--- src/rtl/apb_stream_mem_pkg.sv ---
// Shared definitions for the APB-programmable stream pattern memory:
// register offsets, control/status bit positions and the stream FSM states.
package apb_stream_mem_pkg;

    localparam logic [31:0] CTRL_OFS   = 32'h0000_0000;
    localparam logic [31:0] LEN_OFS    = 32'h0000_0004;
    localparam logic [31:0] STATUS_OFS = 32'h0000_0008;

    localparam int CTRL_START_BIT  = 0;
    localparam int CTRL_STOP_BIT   = 1;
    localparam int CTRL_LOOP_BIT   = 2;

    localparam int STATUS_BUSY_BIT = 0;
    localparam int STATUS_DONE_BIT = 1;
    localparam int STATUS_IDX_LSB  = 16;

    typedef enum logic [1:0] {
        ST_IDLE  = 2'd0,
        ST_PRIME = 2'd1,
        ST_RUN   = 2'd2
    } state_t;

endpackage

--- src/rtl/stream_mem_dpram.sv ---
// Simple dual-port pattern RAM: one synchronous write port, one registered
// read port (read-before-write on an address collision). No reset, so it
// maps onto block RAM.
module stream_mem_dpram #(
    parameter int DATA_W = 12,
    parameter int ADDR_W = 7
) (
    input  logic              clk,
    input  logic              we,
    input  logic [ADDR_W-1:0] waddr,
    input  logic [DATA_W-1:0] wdata,
    input  logic [ADDR_W-1:0] raddr,
    output logic [DATA_W-1:0] rdata
);

    logic [DATA_W-1:0] mem_r [0:(1<<ADDR_W)-1];

    // Write port
    always_ff @(posedge clk) begin
        if (we) begin
            mem_r[waddr] <= wdata;
        end
    end

    // Registered read port; a same-cycle write is seen on the following read
    always_ff @(posedge clk) begin
        rdata <= mem_r[raddr];
    end

endmodule

--- src/rtl/apb_stream_mem.sv ---
// APB-programmable pattern memory streaming DATA_W-bit words to a serial
// transmitter under a tx_en / tx_next handshake. Holds APB decode, the
// CTRL/LEN/STATUS registers and the IDLE/PRIME/RUN stream FSM.
module apb_stream_mem
    import apb_stream_mem_pkg::*;
#(
    parameter int DATA_W = 12,
    parameter int ADDR_W = 7,
    parameter int APB_AW = 12
) (
    input  logic              clk,
    input  logic              rstn,
    input  logic [31:0]       APB_S_0_paddr,
    input  logic              APB_S_0_psel,
    input  logic              APB_S_0_penable,
    input  logic              APB_S_0_pwrite,
    input  logic [31:0]       APB_S_0_pwdata,
    output logic [31:0]       APB_S_0_prdata,
    output logic              APB_S_0_pready,
    output logic              APB_S_0_pslverr,
    output logic              tx_en,
    output logic [DATA_W-1:0] tx_data,
    input  logic              tx_next,
    output logic              stream_done
);

    localparam int                LEN_W     = ADDR_W + 1;
    localparam logic [31:0]       DEPTH_W32 = 32'd1 << ADDR_W;
    localparam logic [LEN_W-1:0]  DEPTH_L   = LEN_W'(DEPTH_W32);

    state_t            state_r, state_nxt_s;
    logic [ADDR_W-1:0] idx_r, idx_nxt_s;
    logic [LEN_W-1:0]  len_r, len_eff_s;
    logic              loop_r, done_r, stream_done_r;
    logic              pready_r, pslverr_r, mem_rd_r;
    logic [31:0]       reg_rdata_r, reg_rdata_s, ofs_s;
    logic              win_s, ctrl_hit_s, len_hit_s, stat_hit_s, unmapped_s;
    logic              acc_first_s, commit_s, wr_commit_s, mem_we_s;
    logic              start_s, stop_s, busy_s, last_s, end_s, start_ok_s;
    logic [ADDR_W-1:0] mem_idx_s, raddr_s;
    logic [DATA_W-1:0] rd_data_s;
    logic              unused_s;

    assign unused_s    = ^APB_S_0_paddr[31:APB_AW];

    assign win_s       = APB_S_0_paddr[APB_AW-1];
    assign ofs_s       = 32'(APB_S_0_paddr[APB_AW-2:0]);
    assign ctrl_hit_s  = !win_s && (ofs_s == CTRL_OFS);
    assign len_hit_s   = !win_s && (ofs_s == LEN_OFS);
    assign stat_hit_s  = !win_s && (ofs_s == STATUS_OFS);
    assign unmapped_s  = !(win_s || ctrl_hit_s || len_hit_s || stat_hit_s);
    assign mem_idx_s   = APB_S_0_paddr[ADDR_W+1:2];

    // Two access-phase cycles: the first arms pready, the second completes.
    assign acc_first_s = APB_S_0_psel && APB_S_0_penable && !pready_r;
    assign commit_s    = APB_S_0_psel && APB_S_0_penable && pready_r;
    assign wr_commit_s = commit_s && APB_S_0_pwrite;
    assign mem_we_s    = wr_commit_s && win_s;

    assign start_s     = wr_commit_s && ctrl_hit_s && APB_S_0_pwdata[CTRL_START_BIT];
    assign stop_s      = wr_commit_s && ctrl_hit_s && APB_S_0_pwdata[CTRL_STOP_BIT];
    assign start_ok_s  = (state_r == ST_IDLE) && start_s && !stop_s;

    assign busy_s      = (state_r != ST_IDLE);
    assign len_eff_s   = (len_r == {LEN_W{1'b0}}) ? DEPTH_L : len_r;
    assign last_s      = ({1'b0, idx_r} == (len_eff_s - LEN_W'(1)));

    // The stream owns the read port while busy so the next word is
    // fetched in the same cycle the index advances.
    assign raddr_s     = busy_s ? idx_nxt_s : mem_idx_s;

    stream_mem_dpram #(
        .DATA_W (DATA_W),
        .ADDR_W (ADDR_W)
    ) u_ram (
        .clk   (clk),
        .we    (mem_we_s),
        .waddr (mem_idx_s),
        .wdata (APB_S_0_pwdata[DATA_W-1:0]),
        .raddr (raddr_s),
        .rdata (rd_data_s)
    );

    // Register read mux (memory reads come straight from the RAM output)
    always_comb begin
        reg_rdata_s = 32'd0;
        if (ctrl_hit_s) begin
            reg_rdata_s[CTRL_LOOP_BIT] = loop_r;
        end else if (len_hit_s) begin
            reg_rdata_s[LEN_W-1:0] = len_r;
        end else if (stat_hit_s) begin
            reg_rdata_s[STATUS_BUSY_BIT]              = busy_s;
            reg_rdata_s[STATUS_DONE_BIT]              = done_r;
            reg_rdata_s[STATUS_IDX_LSB +: ADDR_W]     = idx_r;
        end else begin
            reg_rdata_s = 32'd0;
        end
    end

    // Stream FSM next-state and index advance; STOP beats tx_next
    always_comb begin
        state_nxt_s = state_r;
        idx_nxt_s   = idx_r;
        end_s       = 1'b0;
        case (state_r)
            ST_IDLE: begin
                if (start_ok_s) begin
                    state_nxt_s = ST_PRIME;
                    idx_nxt_s   = {ADDR_W{1'b0}};
                end else begin
                    state_nxt_s = ST_IDLE;
                end
            end
            ST_PRIME: begin
                if (stop_s) begin
                    state_nxt_s = ST_IDLE;
                end else begin
                    state_nxt_s = ST_RUN;
                end
            end
            ST_RUN: begin
                if (stop_s) begin
                    state_nxt_s = ST_IDLE;
                end else if (tx_next) begin
                    if (last_s) begin
                        idx_nxt_s = {ADDR_W{1'b0}};
                        if (!loop_r) begin
                            state_nxt_s = ST_IDLE;
                            end_s       = 1'b1;
                        end else begin
                            state_nxt_s = ST_RUN;
                        end
                    end else begin
                        idx_nxt_s = idx_r + ADDR_W'(1);
                    end
                end else begin
                    state_nxt_s = ST_RUN;
                end
            end
            default: begin
                state_nxt_s = ST_IDLE;
                idx_nxt_s   = {ADDR_W{1'b0}};
            end
        endcase
    end

    // APB handshake and registered response for the completing cycle
    always_ff @(posedge clk or negedge rstn) begin
        if (!rstn) begin
            pready_r    <= 1'b0;
            pslverr_r   <= 1'b0;
            mem_rd_r    <= 1'b0;
            reg_rdata_r <= 32'd0;
        end else begin
            pready_r    <= acc_first_s;
            pslverr_r   <= acc_first_s && (unmapped_s || (win_s && !APB_S_0_pwrite && busy_s));
            mem_rd_r    <= acc_first_s && win_s && !APB_S_0_pwrite && !busy_s;
            reg_rdata_r <= (acc_first_s && !APB_S_0_pwrite && !win_s) ? reg_rdata_s : 32'd0;
        end
    end

    // LEN (saturating at DEPTH) and LOOP configuration registers
    always_ff @(posedge clk or negedge rstn) begin
        if (!rstn) begin
            len_r  <= {LEN_W{1'b0}};
            loop_r <= 1'b0;
        end else begin
            if (wr_commit_s && len_hit_s) begin
                len_r <= (APB_S_0_pwdata > DEPTH_W32) ? DEPTH_L : APB_S_0_pwdata[LEN_W-1:0];
            end
            if (wr_commit_s && ctrl_hit_s) begin
                loop_r <= APB_S_0_pwdata[CTRL_LOOP_BIT];
            end
        end
    end

    // FSM state, stream index, sticky DONE and the completion pulse
    always_ff @(posedge clk or negedge rstn) begin
        if (!rstn) begin
            state_r       <= ST_IDLE;
            idx_r         <= {ADDR_W{1'b0}};
            done_r        <= 1'b0;
            stream_done_r <= 1'b0;
        end else begin
            state_r       <= state_nxt_s;
            idx_r         <= idx_nxt_s;
            stream_done_r <= end_s;
            if (end_s) begin
                done_r <= 1'b1;
            end else if (start_ok_s) begin
                done_r <= 1'b0;
            end else if (wr_commit_s && stat_hit_s && APB_S_0_pwdata[STATUS_DONE_BIT]) begin
                done_r <= 1'b0;
            end
        end
    end

    assign APB_S_0_pready  = pready_r;
    assign APB_S_0_pslverr = pslverr_r;
    assign APB_S_0_prdata  = mem_rd_r ? 32'(rd_data_s) : reg_rdata_r;
    assign tx_en           = (state_r == ST_RUN);
    assign tx_data         = (state_r == ST_RUN) ? rd_data_s : {DATA_W{1'b0}};
    assign stream_done     = stream_done_r;

endmodule

--- config.mk ---
export PLATFORM = asap7
export DESIGN_NAME = apb_stream_mem
export DESIGN_NICKNAME = d
export VERILOG_FILES = /design/src/rtl/apb_stream_mem_pkg.sv /design/src/rtl/stream_mem_dpram.sv /design/src/rtl/apb_stream_mem.sv
export SDC_FILE = /design/constraint.sdc
export NUM_CORES = 2
export LEC_CHECK = 0
export BUFFER_PORTS_ARGS = -buffer_cell BUFx4_ASAP7_75t_R
export CAP_MARGIN = 20
export CORE_MARGIN = 1.2
export CORE_UTILIZATION = 30
export CORNER = WC
export CTS_BUF_LIST = BUFx4_ASAP7_75t_R BUFx8_ASAP7_75t_R
export CTS_CLUSTER_DIAMETER = 20
export DETAILED_ROUTE_END_ITERATION = 10
export PLACE_DENSITY = 0.46
export SLEW_MARGIN = 20
export SYNTH_ARGS = -nofsm -noshare
export SYNTH_HDL_FRONTEND = slang
export SYNTH_SLANG_ARGS = --single-unit
export TNS_END_PERCENT = 1
--- constraint.sdc ---
# times in ps, capacitances in fF
create_clock -name clk -period 730 [get_ports clk]
set_clock_uncertainty 20 [all_clocks]
set_input_delay 0 -clock clk [delete_from_list [all_inputs] [get_ports clk]]
set_output_delay 0 -clock clk [all_outputs]
set_load 1 [all_outputs]
Yosys cells after proc, flatten, opt, wreduce, memory -nomap -nowiden
Memories as Yosys holds them, arrays and structs flattened. A register that Yosys moved wholly into a read port is not among the register bits.
Index checks and enable logic that the tools add are counted.
Widths: inputs -> output; s select.
Storage, ports and cells
  bits in writable memories: 1536
  word-level logic and storage cells: 94
  memories kept: 1
  output and inout port bits: 48
  bits of input ports: 70
  register bits after elaboration: 55
Memories
  u_ram.mem_r: depth 128, width 12, rd ports 1, clocked after memory_dff 1, write ports 1, RTL line stream_mem_dpram.sv:16  | logic [DATA_W-1:0] mem_r [0:(1<<ADDR_W)-1];
Cells by class
  eq/ne operators: 6
  magnitude comparators: 1
  muxes and demuxes: 35
  add/subtract/negate cells: 2
  reductions and logical operators: 39
Operators with widths (count)
  $mux 32: 2
  $mux 7: 6
  $gt 32x8->1 const B: 1
  $logic_not 32->1: 1
  $logic_and 1x1->1: 24
  $mux 8: 3
  $pmux 7 s3: 1
  $mux 20: 1
  $mux 15: 1
  $mux 2: 7
  $mux 1: 12
  $mux 12: 1
  $eq 11x3->1 const B: 1
  $eq 11x4->1 const B: 1
  $eq 7x8->1: 1
  $logic_not 8->1: 1
  $sub 8x1->8 const B: 1
  $add 7x1->7 const B: 1
  $logic_not 1->1: 6
  $pmux 2 s3: 1
  $logic_or 1x1->1: 4
  $ne 4x2->1 const B: 1
  $reduce_bool 3->1: 1
  $eq 2x1->1 const B: 1
  3 further kinds: 3

Depth between registers and ports, before layout
  depth after elaboration: 10
  mapped depth: 16
  depth with buffers taken out: 12

Hierarchy
A second synthesis with hierarchy kept.
Second synthesis, totals
  cell total of the unflattened synthesis: 8465
  area, all modules: 1077.375 um^2
By module, submodules not included
  stream_mem_dpram: cells each 8153, area each 1036.784 um^2, sequential area each 451.397 um^2, times used 1
  apb_stream_mem: cells each 312, area each 40.591 um^2, sequential area each 14.405 um^2, times used 1

Least setup slack after synthesis
No wires, ideal clock.
  kind: register to register
  from: register len_r[0]
  to: register u_ram.rdata[6] (read register of u_ram.mem_r)
  clock period less this slack: 814.4 ps
  arrival time: 764.6 ps
  path slack: -84.4 ps
  buffers on the path: 3
  cell stages (with the launch flop): 16
  setup time: 29.7 ps
  required time: 680.3 ps
  cell sequence: DFFASRHQNx1 > AND3x1 > AND3x1 > XNOR2x2 > AOI211x1 > AOI22x1 > BUFx3 > BUFx2 > BUFx2 > OA211x2 > AO21x1 > OA211x2 > OR3x1 > AND2x2 > NAND3x1 > AO221x1
On the way
  longest elaborated chain between the ends: 9
RTL lines
  from (decl): RTL line apb_stream_mem.sv:33  | logic [LEN_W-1:0] len_r, len_eff_s;
  from (signal assigned): RTL line apb_stream_mem.sv:165  | len_r <= {LEN_W{1'b0}};
  from (signal assigned): RTL line apb_stream_mem.sv:169  | len_r <= (APB_S_0_pwdata > DEPTH_W32) ? DEPTH_L : APB_S_0_pwdata[LEN_W-1:0];
  $logic_not 8->1: RTL line apb_stream_mem.sv:65  | assign len_eff_s = (len_r == {LEN_W{1'b0}}) ? DEPTH_L : len_r;
  $mux 8 (*): RTL line apb_stream_mem.sv:65
  $sub 8x1->8 (*): RTL line apb_stream_mem.sv:66  | assign last_s = ({1'b0, idx_r} == (len_eff_s - LEN_W'(1)));
  $eq 7x8->1 (*): RTL line apb_stream_mem.sv:66
  $mux 7 (*): RTL line apb_stream_mem.sv:125  | if (last_s) begin
  $mux 7 (*): RTL line apb_stream_mem.sv:124  | end else if (tx_next) begin
  $mux 7 (*): RTL line apb_stream_mem.sv:122  | if (stop_s) begin
  $pmux 7 s3 (*): RTL line apb_stream_mem.sv:105  | case (state_r)
  $mux 7 (*): RTL line apb_stream_mem.sv:70  | assign raddr_s = busy_s ? idx_nxt_s : mem_idx_s;
  to (decl): RTL line stream_mem_dpram.sv:13  | output logic [DATA_W-1:0] rdata
Mark *: on every way between the ends. The rest lies on a longest branch, timed or not.
A chain may end at the register's enable or synchronous reset.

Worst setup path in the final report
  from: register len_r[1]
  to: register u_ram.rdata[8] (read register of u_ram.mem_r)
The elaborated chain is that of the path after synthesis.

==> impl_metrics.tcl <==
set metrics [dict create \
    cts_tree "done" \
    clk_pin_slew_ps 24 \
    tightestPinTransition_ps 251 \
    firstDrtPassIters 4 \
    wl_per_cell_um 3.63 \
    num_rows 220 \
    post-dp-hpwl_um 21000 \
    outcome "complete, but fails checks" \
    num_io_pins 118 \
    synth_warnings 1 \
    initial_core_util_pct 30.2 \
    die_h_um 62.2 \
    period_needed_ps 895 \
    setup_ws_ps -165 \
    use_m4_pct 1.89 \
    yosysSeqAreaShare_pct 43.4 \
    criticalPathCategory "reg2reg" \
    grt_use_m2_pct 24.2 \
    power.density_mw_per_mm2 5250 \
    cellLeakagePower_nw 15900 \
    route.detailed.drc 0 \
    yosysTopAreaCell "DFFHQNx1" \
    endpoint_kind "flip-flop" \
    htreeDepth 4 \
    gr-total-overflow 0 \
    ys_ff_latch 1586 \
    drive_gt1_share_pct 30.8 \
    synth_area_leaders "DFFHQNx1 (42%), AO21x1 (14%), NOR2x1 (8.1%)" \
    cp.required_ps 870 \
    fmax_mhz 1120 \
    busiest_layer "M2" \
    max_cap_violations 0 \
    synth_cell_types 44 \
    drt_wl_total_um 33700 \
    maxSlewHeadroom_pct 21.7 \
    rsz0062_at_grt "yes" \
    grt_pass1_wl_um 46600 \
    core-area_mm2 0.00355 \
    post-route-util_pct 33.2 \
    report.final.slew_viol_count 0 \
    grt_max_degree 64 \
    cts_sinks 1586 \
    clock_latency_ps 188 \
    root_buffer "BUFx8" \
    use_m3_pct 20.3 \
    startpoint_type "flip-flop" \
    hp-class "in2reg" \
    area_growth_syn_to_layout_pct 9.74 \
    vias 79900 \
    synth_area_per_cell_um2 0.131 \
    die_w_um 62.2 \
    dieArea_mm2 0.00387 \
    cts_made_buffers 207 \
    max-clock-path-buffers 4 \
    ant_nets 0 \
    timing.final.crit_share_pct 123 \
    first_iter_violations 2038 \
    n_antenna_cell 0 \
    synthCells 8185 \
    via_per_inst 8.62 \
    finalNetCount 8510 \
    cp_max_fo 39 \
    gp_congestion 0.585 \
    yosys.area.top_type_share_pct 42.1 \
    critPathArrivalTime_ps 1034 \
    synth.cell_area_mm2 0.00107 \
    max-vdd-ir-drop_v 0.00230 \
    final-hold-violation-count 0 \
    place_ws_ps -172 \
    port_buffers 84 \
    grt_pass1_vias 67800 \
    violations "setup timing" \
    setup_viol 12 \
    track_usage_pct 9.90 \
]
[state kept, by name, indices dropped and copies added, names as in the netlist]
register / count
APB_S_0_pslverr: 1
loop_r: 1
reg_rdata_r: 15
state_r: 2
len_r: 8
APB_S_0_pready: 1
stream_done: 1
idx_r: 7
done_r: 1
u_ram.mem_r: 1536
u_ram.rdata: 12
mem_rd_r: 1
[cell usage in the layout (no fill, tap or decap), types with 7 or more instances in the layout]
cell type / instances
BUFx3: 149
BUFx12f: 24
XNOR2x2: 7
OA33x2: 17
OAI22x1: 15
OAI21x1: 10
OR3x1: 150
BUFx5: 49
OA21x2: 597
INVx2: 23
BUFx6f: 179
BUFx4: 142
DFFASRHQNx1: 38
BUFx2: 403
DFFHQNx1: 1548
OA211x2: 376
INVx1: 58
AO22x2: 8
AOI21x1: 22
AND4x1: 32
AO221x1: 250
AO21x1: 1707
NOR2x1: 993
OR4x1: 13
TIELOx1: 13
OR5x1: 11
INVx3: 7
AOI211x1: 26
AO22x1: 8
BUFx4f: 7
AND2x2: 318
BUFx8: 276
OR2x2: 9
TIEHIx1: 38
AND4x2: 14
NAND2x1: 660
AND3x1: 338
[cell type report]
cell class                 instances  area (um2)
timing repair buffer             905        93.0
inverter                          60        2.65
clock buffer                     334        53.6
tie                               51        2.23
clock inverter                    37        2.86
multi-input combinational       5629         537
sequential                      1586         466
fill                           15900        2370
tap                              662        19.3
[logic make-up after synthesis]
group	synth area share (%)
xor+xnor	0.120
other cells	0.00816
flops	43.4
simple gates	21.1
compound gates	28.8
buf+inv	6.53
[path summary, 6_finish.rpt]
path | to | slack, ps | cells after the start | start
worst max-delay path | u_ram.rdata[8] | -165 | 16 | len_r[1]
worst min-delay path | u_ram.mem_r[87][6] | 28 | 7 | APB_S_0_pwdata[6]
worst max register to register | u_ram.rdata[8] | -165 | 16 | len_r[1]
worst min register to register | u_ram.mem_r[47][1] | 77 | 2 | u_ram.mem_r[47][1]
max in group asynchronous | stream_done | 609 | 11 | rstn
min in group asynchronous | reg_rdata_r[18] | 31 | 11 | rstn
[synthesized netlist by cell type]
library cell,instances
AND2x2,319
AND2x4,2
AND3x1,340
AND4x1,46
AND5x1,5
AO211x2,1
AO21x1,1709
AO21x2,1
AO221x1,251
AO22x1,16
AO31x2,1
AO32x1,6
AO33x2,2
AOI211x1,26
AOI21x1,22
AOI22x1,3
BUFx12f,1
BUFx2,866
BUFx3,34
BUFx4f,1
BUFx6f,6
DFFASRHQNx1,38
DFFHQNx1,1548
INVx1,60
NAND2x1,660
NAND2x2,3
NAND3x1,3
NOR2x1,994
NOR3x1,6
OA211x2,376
OA21x2,597
OA22x2,4
OA31x2,1
OA33x2,17
OAI21x1,10
OAI22x1,15
OR2x2,11
OR3x1,150
OR4x1,13
OR5x1,11
TIEHIx1,1
TIELOx1,1
XNOR2x2,7
XOR2x2,1
[what timing repair did]
action / in CTS / in global routing
endpoints found under the setup margin: 12 / 35
hold buffers: 203 / 0
pin swaps: 33 / 12
cloned: 8 / 3
hold endpoints to repair: 1468 / 0
setup buffers: 14 / 2
[through the flow]
step	TNS, ps	power [W]	hold WS (ps)	area [um2]	std cells
2_1_floorplan	-714	0.00353	-48.2	1080	8234
3_3_place_gp	-2060	0.00421	19.9	1100	8660
3_5_place_dp	-1979	0.00421	20.1	1100	8660
4_1_cts	-1654	0.00617	0.252	1170	9256
5_1_grt	-2023	0.00635	4.48	1180	9264
6_report	-1828	0.00617	28.4	1180	9264
[where the power goes]
part	internal (W)	switching, W
registers	0.00205	0.0000220
clock network	0.00110	0.000774
logic	0.000971	0.00124
[layer usage]
metal | vias to the layer above | routed length, um
M5 | 2 | 749
M7 | - | 1
M4 | 559 | 2500
M1 | 28900 | -
M3 | 4263 | 16300
M6 | 2 | 0
M2 | 46100 | 14200
[critical path, cell delays in order (launching register included)]
cell and delay, ps:
DFFASRHQNx1 101, BUFx3 46, XNOR2x2 45, AND3x1 38, OA31x2 42, OA211x2 46, AOI22x1 21, BUFx6f 37
BUFx4f 39, BUFx12f 37, OA211x2 64, AO221x1 46, OA211x2 58, OR3x1 67, AND4x1 46, AO22x2 54
AOI211x1 24
(Power assumes the default switching activity.)
